==> src/rtl/string_hw_pkg.sv <==
// rtl/string_hw_pkg.sv - shared constants, types and helpers for the string accelerator feeder
package string_hw_pkg;

  localparam int MAX_WORDS_DEF = 8;

  localparam logic [4:0] ADDR_CTRL   = 5'd0;
  localparam logic [4:0] ADDR_A_BASE = 5'd1;
  localparam logic [4:0] ADDR_B_BASE = 5'd9;
  localparam logic [4:0] ADDR_RESULT = 5'd17;

  localparam int CTRL_DONE    = 0;
  localparam int CTRL_GO      = 1;
  localparam int CTRL_IDX_LSB = 2;

  typedef enum logic [2:0] {
    FN_COMPARE  = 3'd0,
    FN_TO_UPPER = 3'd1,
    FN_TO_LOWER = 3'd2
  } fn_index_e;

  typedef enum logic [3:0] {
    IDLE, PACK, WR_WORD, ZFILL, GO, POLL_RD, POLL_WT, RES_RD, RES_WT, RES_OUT, CLR_GO
  } state_e;

  function automatic logic [31:0] ctrl_word(input fn_index_e idx, input logic go);
    logic [31:0] w;
    w = '0;
    w[CTRL_IDX_LSB +: 3] = idx;
    w[CTRL_GO] = go;
    return w;
  endfunction

endpackage

==> src/rtl/string_word_packer.sv <==
// rtl/string_word_packer.sv - packs bytes MSB-first into a 32-bit word with byte count and full flag
module string_word_packer (
  input  logic        clk,
  input  logic        reset,
  input  logic        clear,
  input  logic        load,
  input  logic [7:0]  data,
  output logic [31:0] word,
  output logic [31:0] word_nxt,
  output logic [2:0]  count,
  output logic        full
);

  // word_nxt lets the caller write a completed word in the same cycle its last byte arrives
  always_comb begin
    word_nxt = word;
    case (count[1:0])
      2'd0:    word_nxt[31:24] = data;
      2'd1:    word_nxt[23:16] = data;
      2'd2:    word_nxt[15:8]  = data;
      default: word_nxt[7:0]   = data;
    endcase
  end

  assign full = load && (count == 3'd3);

  always_ff @(posedge clk or negedge reset) begin
    if (!reset) begin
      word  <= '0;
      count <= '0;
    end else if (clear) begin
      word  <= '0;
      count <= '0;
    end else if (load) begin
      word  <= word_nxt;
      count <= count + 3'd1;
    end
  end

endmodule

==> src/rtl/string_loader.sv <==
// rtl/string_loader.sv - byte-stream to Avalon-MM feeder for the string accelerator
// STRING_LOADER_TIMEOUT_EN enables the poll timeout counter.
module string_loader
  import string_hw_pkg::*;
#(
  parameter int MAX_WORDS = MAX_WORDS_DEF
`ifdef STRING_LOADER_TIMEOUT_EN
  , parameter int TIMEOUT_CYCLES = 1024
`endif
) (
  input  logic        clk,
  input  logic        reset,
  input  logic        cmd_valid,
  output logic        cmd_ready,
  input  logic [2:0]  cmd_index,
  input  logic        cmd_two_op,
  input  logic        s_valid,
  output logic        s_ready,
  input  logic [7:0]  s_data,
  output logic        m_chipselect,
  output logic        m_write,
  output logic        m_read,
  output logic [4:0]  m_address,
  output logic [31:0] m_writedata,
  input  logic [31:0] m_readdata,
  output logic        res_valid,
  input  logic        res_ready,
  output logic [31:0] res_data,
  output logic        res_err
);

  localparam int PW = $clog2(MAX_WORDS + 2);
  localparam logic [PW-1:0] PTR_END = PW'(MAX_WORDS);

  state_e        state;
  fn_index_e     index;
  logic          two_op, op_b, nul_seen;
  logic [PW-1:0] ptr, ptr_nxt;
  logic [4:0]    op_addr, op_addr_nxt;
  logic [31:0]   pk_word, pk_word_nxt;
  logic [2:0]    pk_count;
  logic          pk_full, pk_load, pk_clear, s_fire, room;

`ifdef STRING_LOADER_TIMEOUT_EN
  localparam int PCW = $clog2(TIMEOUT_CYCLES + 1);
  logic [PCW-1:0] poll_cnt;
`endif

  assign ptr_nxt     = ptr + PW'(1);
  assign op_addr     = (op_b ? ADDR_B_BASE : ADDR_A_BASE) + 5'(ptr);
  assign op_addr_nxt = (op_b ? ADDR_B_BASE : ADDR_A_BASE) + 5'(ptr_nxt);
  assign s_fire      = (state == PACK) && s_valid && s_ready;
  assign room        = ptr < PTR_END;
  assign pk_load     = s_fire && (s_data != 8'h00) && room;
  assign pk_clear    = (state == IDLE) || (state == WR_WORD);

  string_word_packer u_packer (
    .clk      (clk),
    .reset    (reset),
    .clear    (pk_clear),
    .load     (pk_load),
    .data     (s_data),
    .word     (pk_word),
    .word_nxt (pk_word_nxt),
    .count    (pk_count),
    .full     (pk_full)
  );

  // Bus strobes are set on entry to the state that owns the access, so they are visible during it.
  always_ff @(posedge clk or negedge reset) begin
    if (!reset) begin
      state        <= IDLE;
      index        <= FN_COMPARE;
      two_op       <= 1'b0;
      op_b         <= 1'b0;
      nul_seen     <= 1'b0;
      ptr          <= '0;
      cmd_ready    <= 1'b0;
      s_ready      <= 1'b0;
      m_chipselect <= 1'b0;
      m_write      <= 1'b0;
      m_read       <= 1'b0;
      m_address    <= '0;
      m_writedata  <= '0;
      res_valid    <= 1'b0;
      res_data     <= '0;
      res_err      <= 1'b0;
`ifdef STRING_LOADER_TIMEOUT_EN
      poll_cnt     <= '0;
`endif
    end else begin
      m_chipselect <= 1'b0;
      m_write      <= 1'b0;
      m_read       <= 1'b0;
      case (state)
        IDLE: begin
          cmd_ready <= 1'b1;
          if (cmd_ready && cmd_valid) begin
            cmd_ready <= 1'b0;
            index     <= fn_index_e'(cmd_index);
            two_op    <= cmd_two_op;
            res_err   <= 1'b0;
            op_b      <= 1'b0;
            nul_seen  <= 1'b0;
            ptr       <= '0;
            s_ready   <= 1'b1;
            state     <= PACK;
          end
        end
        PACK: if (s_fire) begin
          if (s_data != 8'h00) begin
            if (!room) begin
              res_err <= 1'b1;
            end else if (pk_full) begin
              s_ready <= 1'b0; nul_seen <= 1'b0;
              m_chipselect <= 1'b1; m_write <= 1'b1;
              m_address <= op_addr; m_writedata <= pk_word_nxt;
              state <= WR_WORD;
            end
          end else if (pk_count != 3'd0) begin
            s_ready <= 1'b0; nul_seen <= 1'b1;
            m_chipselect <= 1'b1; m_write <= 1'b1;
            m_address <= op_addr; m_writedata <= pk_word;
            state <= WR_WORD;
          end else begin
            s_ready <= 1'b0;
            if (room) begin
              m_chipselect <= 1'b1; m_write <= 1'b1;
              m_address <= op_addr; m_writedata <= '0;
            end
            state <= ZFILL;
          end
        end
        WR_WORD: begin
          ptr <= ptr_nxt;
          if (nul_seen) begin
            if (ptr_nxt < PTR_END) begin
              m_chipselect <= 1'b1; m_write <= 1'b1;
              m_address <= op_addr_nxt; m_writedata <= '0;
            end
            state <= ZFILL;
          end else begin
            s_ready <= 1'b1;
            state   <= PACK;
          end
        end
        // ptr names the word written this cycle; ptr == MAX_WORDS means nothing is left to clear
        ZFILL: begin
          if (ptr_nxt < PTR_END) begin
            ptr <= ptr_nxt;
            m_chipselect <= 1'b1; m_write <= 1'b1;
            m_address <= op_addr_nxt; m_writedata <= '0;
          end else if (two_op && !op_b) begin
            op_b <= 1'b1; ptr <= '0; nul_seen <= 1'b0;
            s_ready <= 1'b1;
            state <= PACK;
          end else begin
            m_chipselect <= 1'b1; m_write <= 1'b1;
            m_address <= ADDR_CTRL; m_writedata <= ctrl_word(index, 1'b1);
`ifdef STRING_LOADER_TIMEOUT_EN
            poll_cnt <= '0;
`endif
            state <= GO;
          end
        end
        GO: begin
          m_chipselect <= 1'b1; m_read <= 1'b1; m_address <= ADDR_CTRL;
          state <= POLL_RD;
        end
        POLL_RD: state <= POLL_WT;
        POLL_WT: begin
          if (m_readdata[CTRL_DONE]) begin
            m_chipselect <= 1'b1; m_read <= 1'b1; m_address <= ADDR_RESULT;
            state <= RES_RD;
          end
`ifdef STRING_LOADER_TIMEOUT_EN
          else if (poll_cnt == PCW'(TIMEOUT_CYCLES - 1)) begin
            res_data <= '0; res_err <= 1'b1; res_valid <= 1'b1;
            state <= RES_OUT;
          end else begin
            poll_cnt <= poll_cnt + PCW'(1);
            m_chipselect <= 1'b1; m_read <= 1'b1; m_address <= ADDR_CTRL;
            state <= POLL_RD;
          end
`else
          else begin
            m_chipselect <= 1'b1; m_read <= 1'b1; m_address <= ADDR_CTRL;
            state <= POLL_RD;
          end
`endif
        end
        RES_RD: state <= RES_WT;
        RES_WT: begin
          res_data  <= m_readdata;
          res_valid <= 1'b1;
          state     <= RES_OUT;
        end
        RES_OUT: if (res_ready) begin
          res_valid <= 1'b0;
          m_chipselect <= 1'b1; m_write <= 1'b1;
          m_address <= ADDR_CTRL; m_writedata <= ctrl_word(index, 1'b0);
          state <= CLR_GO;
        end
        CLR_GO: begin
          cmd_ready <= 1'b1;
          state     <= IDLE;
        end
        default: state <= IDLE;
      endcase
    end
  end

endmodule

==> config.mk <==
export PLATFORM = asap7
export DESIGN_NAME = string_loader
export DESIGN_NICKNAME = d
export VERILOG_FILES = /design/src/rtl/string_hw_pkg.sv /design/src/rtl/string_word_packer.sv /design/src/rtl/string_loader.sv
export SDC_FILE = /design/constraint.sdc
export NUM_CORES = 1
export LEC_CHECK = 0
export ABC_AREA = 1
export BUFFER_PORTS_ARGS = -buffer_cell BUFx2_ASAP7_75t_R
export CAP_MARGIN = 20
export CELL_PAD_IN_SITES_DETAIL_PLACEMENT = 1
export CELL_PAD_IN_SITES_GLOBAL_PLACEMENT = 2
export CORE_MARGIN = 0.75
export CORE_UTILIZATION = 33
export CORNER = BC
export DETAILED_ROUTE_END_ITERATION = 8
export GPL_TIMING_DRIVEN = 1
export PLACE_DENSITY_LB_ADDON = 0.1
export SKIP_CTS_REPAIR_TIMING = 1
export SLEW_MARGIN = 5
export SYNTH_ARGS = -nofsm -noshare
export SYNTH_HDL_FRONTEND = slang
export SYNTH_SLANG_ARGS = --single-unit
==> constraint.sdc <==
# times in ps, capacitances in fF
create_clock -name clk -period 207 [get_ports clk]
set_clock_uncertainty 5 [all_clocks]
set_input_delay 10.35 -clock clk [delete_from_list [all_inputs] [get_ports clk]]
set_output_delay 10.35 -clock clk [all_outputs]
set_load 10 [all_outputs]
==> results of run 1 <==
==> flip-flops by register name, summed over array words and instances, names as in the netlist <==
| register | flops |
|---|---|
| cmd_ready | 1 |
| index | 3 |
| m_address | 5 |
| m_chipselect | 1 |
| m_read | 1 |
| m_write | 1 |
| m_writedata | 32 |
| nul_seen | 1 |
| op_b | 1 |
| ptr | 4 |
| res_data | 32 |
| res_err | 1 |
| res_valid | 1 |
| s_ready | 1 |
| state | 4 |
| two_op | 1 |
| u_packer.count | 3 |
| u_packer.word | 32 |
==> kinds of logic (layout without fill, tap and decap cells) <==
logic type	count (synthesis)	after routing	synth area share, %
buffers and inverters	211	619	10.7
other	1	125	0.0365
flip-flops	125	125	39.5
AO/OA/AOI/OAI	252	252	23.2
adder cells (fa/ha/maj)	1	1	0.170
XOR/XNOR	2	2	0.267
AND/OR/NAND/NOR	268	268	26.1
==> power by group through the flow <==
| stage | Sequential [W] | Clock, W | Combinational, W |
|---|---|---|---|
| detailed placement | 0.00144 | 0 | 0.00538 |
| finish | 0.00142 | 0.00105 | 0.00568 |
| CTS | 0.00142 | 0.00107 | 0.00539 |
| floorplan | 0.00141 | 0 | 0.00450 |
| global route | 0.00144 | 0.00111 | 0.00592 |
| global placement | 0.00144 | 0 | 0.00536 |
==> cells in the mapped netlist, types with 3 or more instances <==
cell type,n
INVx1,151
DFFASRHQNx1,125
NOR2x1,93
AO21x1,62
OAI21x1,61
NAND2x1,51
OA21x2,49
AND3x1,40
AO22x1,33
AOI21x1,33
BUFx2,29
NOR2x2,27
NOR3x2,20
NOR3x1,12
BUFx3,9
AND2x2,8
BUFx12f,7
NAND3x1,7
AOI22x1,6
NAND2x2,6
BUFx6f,4
AOI211x1,3
INVx2,3
INVx3,3
==> critical path, stage by stage, from the launching register on <==
cell,delay [ps]
DFFASRHQNx1,50
BUFx3,21
NOR2x1,14
NAND2x2,13
OAI22x1,13
NOR2x1,14
NAND2x2,22
BUFx12f,23
NOR3x2,18
NOR2x2,8
==> routing by layer <==
layer	track usage (%)	part of all wire, %	wire [um]	up-vias
M1	-	-	-	3644
M5	2.23	2.0	61	0
M3	14.9	47	1450	360
M2	21.5	46	1440	5316
M6	0	0	0	0
M7	0	0	0	-
M4	1.96	4.8	149	81
==> area by class of cell <==
cell class / count / area share, %
clock buffers: 25 / 2.83
clock inverters: 7 / 0.357
inverters: 159 / 4.41
multi-input cells: 523 / 36.6
flip-flops and latches: 125 / 28.3
well taps: 140 / 2.44
tie cells: 125 / 3.27
repair buffers: 428 / 21.7
==> final timing paths <==
kind	slack [ps]	from	endpoint
setup / recovery	-24	state[1]	m_writedata[22]
hold / removal	3	s_data[0]	u_packer.word[16]
setup reg to reg	-24	state[1]	m_writedata[22]
hold reg to reg	34	res_valid	res_valid
max in group asynchronous	101	reset	m_writedata[19]
min in group asynchronous	10	reset	res_data[23]
==> per-stage QoR <==
| stage | setup slack (ps) | instance area (um2) | setup TNS [ps] | instances |
|---|---|---|---|---|
| after CTS | -22.7 | 151 | -1318 | 1348 |
| after floorplan | -18.7 | 126 | -591 | 984 |
| final | -23.8 | 167 | -1172 | 1532 |
| after detailed placement | -21.1 | 146 | -1027 | 1316 |
| after global placement | -18.8 | 146 | -938 | 1316 |
| after global routing | -32.0 | 167 | -1895 | 1532 |
==> reports/results.txt, run 1 <==
The chip width is 20.6 um, and the number of warning messages in the yosys log is 1. The most used flip-flop cell after synthesis is DFFASRHQNx1. Across the run, the number of max-cap violations was 0. Combinational cells account for 69.6% of the total power.

Port buffering added 124 buffers. The first global-routing pass estimated 4.37 mm of wire. In the routed design, unresolved DRC markers number 0. Once the floorplan was initialized, standard cells occupied 33.4% of the core. The final reports fail on negative setup slack.

The synthesized area per cell was 0.139 um2; the power after layout was 0.00816 W. The run finished, with violations left. The clock input transition at the sequential cells of the worst setup and hold paths works out to 13 ps.

The logs give 8,044 for the number of global-route vias before repair and 39.5% for the sequential fraction of the synthesis area. In this run the vertical extent of the chip is 20.6 um. The detailed router placed 9,401 vias in this run.

The global placer's final weighted congestion was 0.557; the count of state elements after synthesis was 125. Sequential standard cell area: 47.4 um2. Relative to the synthesized area, the layout overhead comes to 39.5%. Leaving out fill and tap cells, the most frequent cell in the layout is BUFx2.

The logs give -23.8 ps for the worst path setup slack after routing and 49 for the pin count of the biggest net entering global routing. The share of total power dissipated in sequential elements is 17.4%. The number of setup violations in the final report came out at 76. The type of the setup path with the least slack is reg2reg. The peak fanout along the critical path is 13. Dividing the detail-routed wire length by the instance count gives 2.02 um. Summed over all nets, the switching power comes to 0.00412 W.

Counting along the longest clock path gives a buffer depth of 2. STA classifies the critical path startpoint as a register. Counting flops with an async set or reset pin after synthesis yields a share of 100%.

The core region is 359 um2. The worst-case reg-to-reg path depth is 9. The critical path required time was 250 ps; the endpoint arrival time on the critical path was 274 ps. Detailed placer's ending HPWL: 2.17 mm. Cells with a size suffix above 1 make up 44.1% of the layout.

For this design the ratio of total power to cell area is 48,800 nW/um2. The internal power of the cells totals 0.00404 W. The layout has 2,476 filler cells.

The analysis attributes to cell leakage a power of 93.9 nW. The logs give 0 for the max-slew violation total from the final report and 36 for the post-synthesis cell type count. Pin placement for this block handled 125 I/O pins. TritonCTS built the clock tree. Counting I/O delays and the setup requirement, the final critical path takes 231 ps. The run gives 0 as the number of antenna repair diodes. For the post-layout utilization of the core, the log shows 46.6%.

The multi-input combinational cells in the finished layout cover a total of 61.3 um2. Net switching is 50.5% of the power. Of the available clock period, the critical path in the final layout requires 111%.

The cell count after synthesis was 860; the remaining number of nets flagged by the antenna check after routing was 0. Kind of end point of the critical path: a register. For the final count of hold timing violations, the log shows 0. Setup repair after global routing could not meet its margin everywhere.

The relative slew slack was 71.2%. The run gives 12.9% as the part of the total power dissipated in the clock network. At the pin with the least slew margin, the transition time is 92.1 ps.

The type of the most critical hold path was in2reg. The logs give 3.10 mm for the total routed wirelength and 3 for the number of iterations in the first detailed-routing pass. After synthesis, the cell types taking the most area are DFFASRHQNx1 (40%), NOR2x1 (6.8%), OAI21x1 (5.9%). The cell count of the worst hold path is 5. The die covers 423 um2. The synthesized design devotes to its leading area cell type 39.5% of total area.

The later pin in the worst-skew pair is clocked with a latency of 64 ps. The floorplan has 70 rows. Across every metal layer, demand over resource in global routing totals 8.25%. The tools report the cell chosen for the clock root as BUFx4.

Clock tree synthesis inserted a total of 17 buffers. Timing would allow up to 4330 MHz. The number of H-tree branching levels is 4. The run gives 120 um2 as the total standard cell area after synthesis. In the layout the commonest cells are BUFx2 (297), INVx1 (143), DFFASRHQNx1 (125), TIEHIx1 (125). The worst hold slack is 3.23 ps.

Summed over all layers, the global routing overflow is 0. IR analysis of the VDD net gives a maximum drop of 0.0123 V. The first routing iteration left 136 violations. The largest total area in the synthesized netlist belongs to DFFASRHQNx1. After detailed routing, the number of vias per cell comes to 6.14.

For this run, the post-layout net count is 1,429. Clock tree synthesis found a total of 125 sinks.
Power figures use the tool's default switching activity.
==> inputs of run 2 (changes only) <==
--- a/config.mk
+++ b/config.mk
@@ -15,6 +15,7 @@
 export CORNER = BC
 export DETAILED_ROUTE_END_ITERATION = 8
 export GPL_TIMING_DRIVEN = 1
+export MAX_ROUTING_LAYER = M5
 export PLACE_DENSITY_LB_ADDON = 0.1
 export SKIP_CTS_REPAIR_TIMING = 1
 export SLEW_MARGIN = 5
==> reports/results.txt, run 2 (synthesis gave the netlist of run 1 again) <==
Number of sinks on the clock net: 125 (unchanged). The type of the setup path with the least slack was reg2reg (unchanged). Number of iterations in the first detailed-routing pass: 3 (unchanged).

The timing-limited maximum frequency came out at 4330 MHz (about the same). Biggest cell delay along the critical path: 55 ps (was 50 ps). Number of violations of the max-capacitance limit: 0 (unchanged). TritonCTS built the clock tree.

Largest registers ranked by flip-flop count: m_writedata (32), res_data (32), u_packer.word (32) (unchanged). The detail-routed net length per standard cell is 2.03 um (was 2.02 um), and the number of setup violations in the final report is 84 (was 76). The flow ran to the end, but the final reports show violations. The peak fanout along the critical path came out at 7 (was 13). Die area: 423 um2 (unchanged).

The post-layout utilization of the core was 46.7% (was 46.6%); the number of clock buffers inserted by TritonCTS was 17 (unchanged). The power after layout is 0.00824 W (was 0.00816 W), and the effective utilization at floorplan is 33.4% (unchanged). The average vias per placed instance came out at 6.14 (about the same).

The first-pass GRT wire length is 4.36 mm (was 4.37 mm). The tools report the cell chosen for the clock root as BUFx4 (unchanged). For the detailed placer's ending HPWL, the log shows 2.17 mm (about the same).

The tools report the remaining number of nets flagged by the antenna check after routing as 0 (unchanged). Total length of routed M4 wires: 124 um (was 149 um). Setup repair after global routing could not meet its margin everywhere.

The run gives 0 (unchanged) as the max-slew violation total from the final report. Number of antenna repair diodes: 0 (unchanged). The final cell area excluding filler cells is 168 um2 (was 167 um2), and the number of input and output port buffers inserted is 124 (unchanged). The top-level port count was 125 (unchanged).

Dominant cell type by count on the critical path: NOR2x2. The run gives 7,992 (was 8,044) as the number of global-route vias before repair. The run gives 1.48 mm (was 1.45 mm) as the routed length on M3. Critical Path, Cell by Cell: NOR2x2 > AND2x4 > OAI21x1 > NOR2x2 > INVx2 > NAND2x2 > BUFx3 > BUFx6f > NOR3x1 > NOR2x1 (was BUFx3 > NOR2x1 > NAND2x2 > OAI22x1 > NOR2x1 > NAND2x2 > BUFx12f > NOR3x2 > NOR2x2). The routed length on M2 was 1.43 mm (was 1.44 mm); the overflow left after global routing was 0 (unchanged). Failing checks: negative setup slack (unchanged). The clock input transition at the sequential cells of the worst setup and hold paths is 11 ps (was 13 ps), and the areal power density over the cells is 49,200 nW/um2 (was 48,800 nW/um2). The post-detailed-route DRC marker count was 0 (unchanged); the chip width was 20.6 um (unchanged).

The type of the most critical hold path is in2reg (unchanged). The ratio of cells with drive above 1 in the final layout was 44.5% (was 44.1%). The slowest library cell on the worst path is DFFASRHQNx1 (unchanged). The aggregate global-route resource usage came out at 10.7% (was 8.25%). The area occupied by multi-input gates was 61.3 um2 (about the same).

The worst path buffer plus inverter count is 3 (was 2), and the number of H-tree branching levels is 4 (unchanged). For the endpoint arrival time on the critical path, the log shows 274 ps (about the same). The critical path startpoint category is a register (unchanged).

The die boundary height was 20.6 um (unchanged); the area overhead of the layout relative to synthesis was 39.8% (was 39.5%). The share of the clock period used by the worst path after layout came out at 112% (was 111%). The actual transition at the worst max-transition pin is 90.4 ps (was 92.1 ps), and the cell row count is 70 (unchanged). The tools report the largest vdd supply drop as 0.0159 V (was 0.0123 V). First-iteration detailed-routing DRC count: 103 (was 136).

Highest-count cells in the layout ignoring fill and taps: BUFx2 (296), INVx1 (142), DFFASRHQNx1 (125), TIEHIx1 (125), BUFx3 (94) (was BUFx2 (297), INVx1 (143), DFFASRHQNx1 (125), TIEHIx1 (125)). The leakage dissipation came out at 94.8 nW (was 93.9 nW). The global placer's final weighted congestion is 0.605 (was 0.557).

The tools report the relative slew slack as 71.8% (was 71.2%). Leading cell type in the layout, fill and taps excluded: BUFx2 (unchanged). The tools report the final count of hold timing violations as 0 (unchanged). For the pin count of the biggest net entering global routing, the log shows 49 (unchanged). The total routed wirelength is 3.11 mm (was 3.10 mm), and the placeable core area is 359 um2 (unchanged).

The worst path setup slack after routing was -24.2 ps (was -23.8 ps); the placed cell area was 146 um2 (about the same). The sequential standard cell area is 47.4 um2 (unchanged). Pre-CTS setup slack: -21.7 ps (was -21.1 ps).

The clock latency on the worst-skew pair came out at 63 ps (was 64 ps). The logs give 2 (unchanged) for the largest buffer count on any clock path and 2,452 (was 2,476) for the number of inserted filler cells in the final layout. The dominant delay contributor by cell family on the critical path is simple AND/OR/NAND/NOR gates (unchanged).

Kind of end point of the critical path: a register (unchanged). Critical path required time: 250 ps (about the same). The count of nets after finishing is 1,430 (was 1,429). The total vias in the final route came out at 9,400 (was 9,401). The time the final worst path needs with I/O delays and setup works out to 231 ps (about the same).
run 2: worst paths after layout:
path	start	to	slack (ps)	cells past startpoint
max	state[0]	m_writedata[10]	-24	10
min reg2reg	res_valid	res_valid	33	1
max reg2reg	state[0]	m_writedata[10]	-24	10
max in group asynchronous	reset	res_data[11]	99	7
min in group asynchronous	reset	u_packer.count[1]	4	6
min	s_data[7]	u_packer.word[23]	3	5
run 2: cell type report:
type	count	share of cell area [%]
multi-input combinational	523	36.6
timing repair buffer	429	21.8
clock inverter	2	0.0956
sequential	125	28.3
tap	140	2.43
tie	125	3.26
clock buffer	29	3.23
inverter	159	4.41
run 2: per-stage QoR:
| stage | TNS [ps] | hold slack, ps | instances |
|---|---|---|---|
| after CTS | -1475 | -56.3 | 1346 |
| after global routing | -1811 | 0.454 | 1532 |
| after detailed placement | -1089 | 12.3 | 1315 |
| after floorplan | -591 | -11.6 | 984 |
| after global placement | -986 | 12.1 | 1315 |
| final | -1216 | 2.94 | 1532 |
run 2: worst reg2reg max path: stages (launching register included):
cell         delay, ps
DFFASRHQNx1         55
NOR2x2              26
AND2x4              20
OAI21x1             11
NOR2x2              10
INVx2                8
NAND2x2             19
BUFx3               22
BUFx6f              17
NOR3x1              16
NOR2x1               9
run 2: report_power, final:
group / switching (W) / internal (W) / total (W) / leakage [nW]
clock network: 0.000381 / 0.000723 / 0.00110 / 5.17
logic: 0.00357 / 0.00214 / 0.00572 / 76.2
registers: 0.000158 / 0.00127 / 0.00142 / 13.4
total: 0.00411 / 0.00413 / 0.00824 / 94.8
run 2: routing by layer:
metal,part of all wire [%],track usage [%],vias up
M7,0,-,-
M5,2.3,2.26,0
M6,0,-,0
M4,4.0,1.79,87
M3,48,14.8,318
M1,-,-,3647
M2,46,21.6,5348
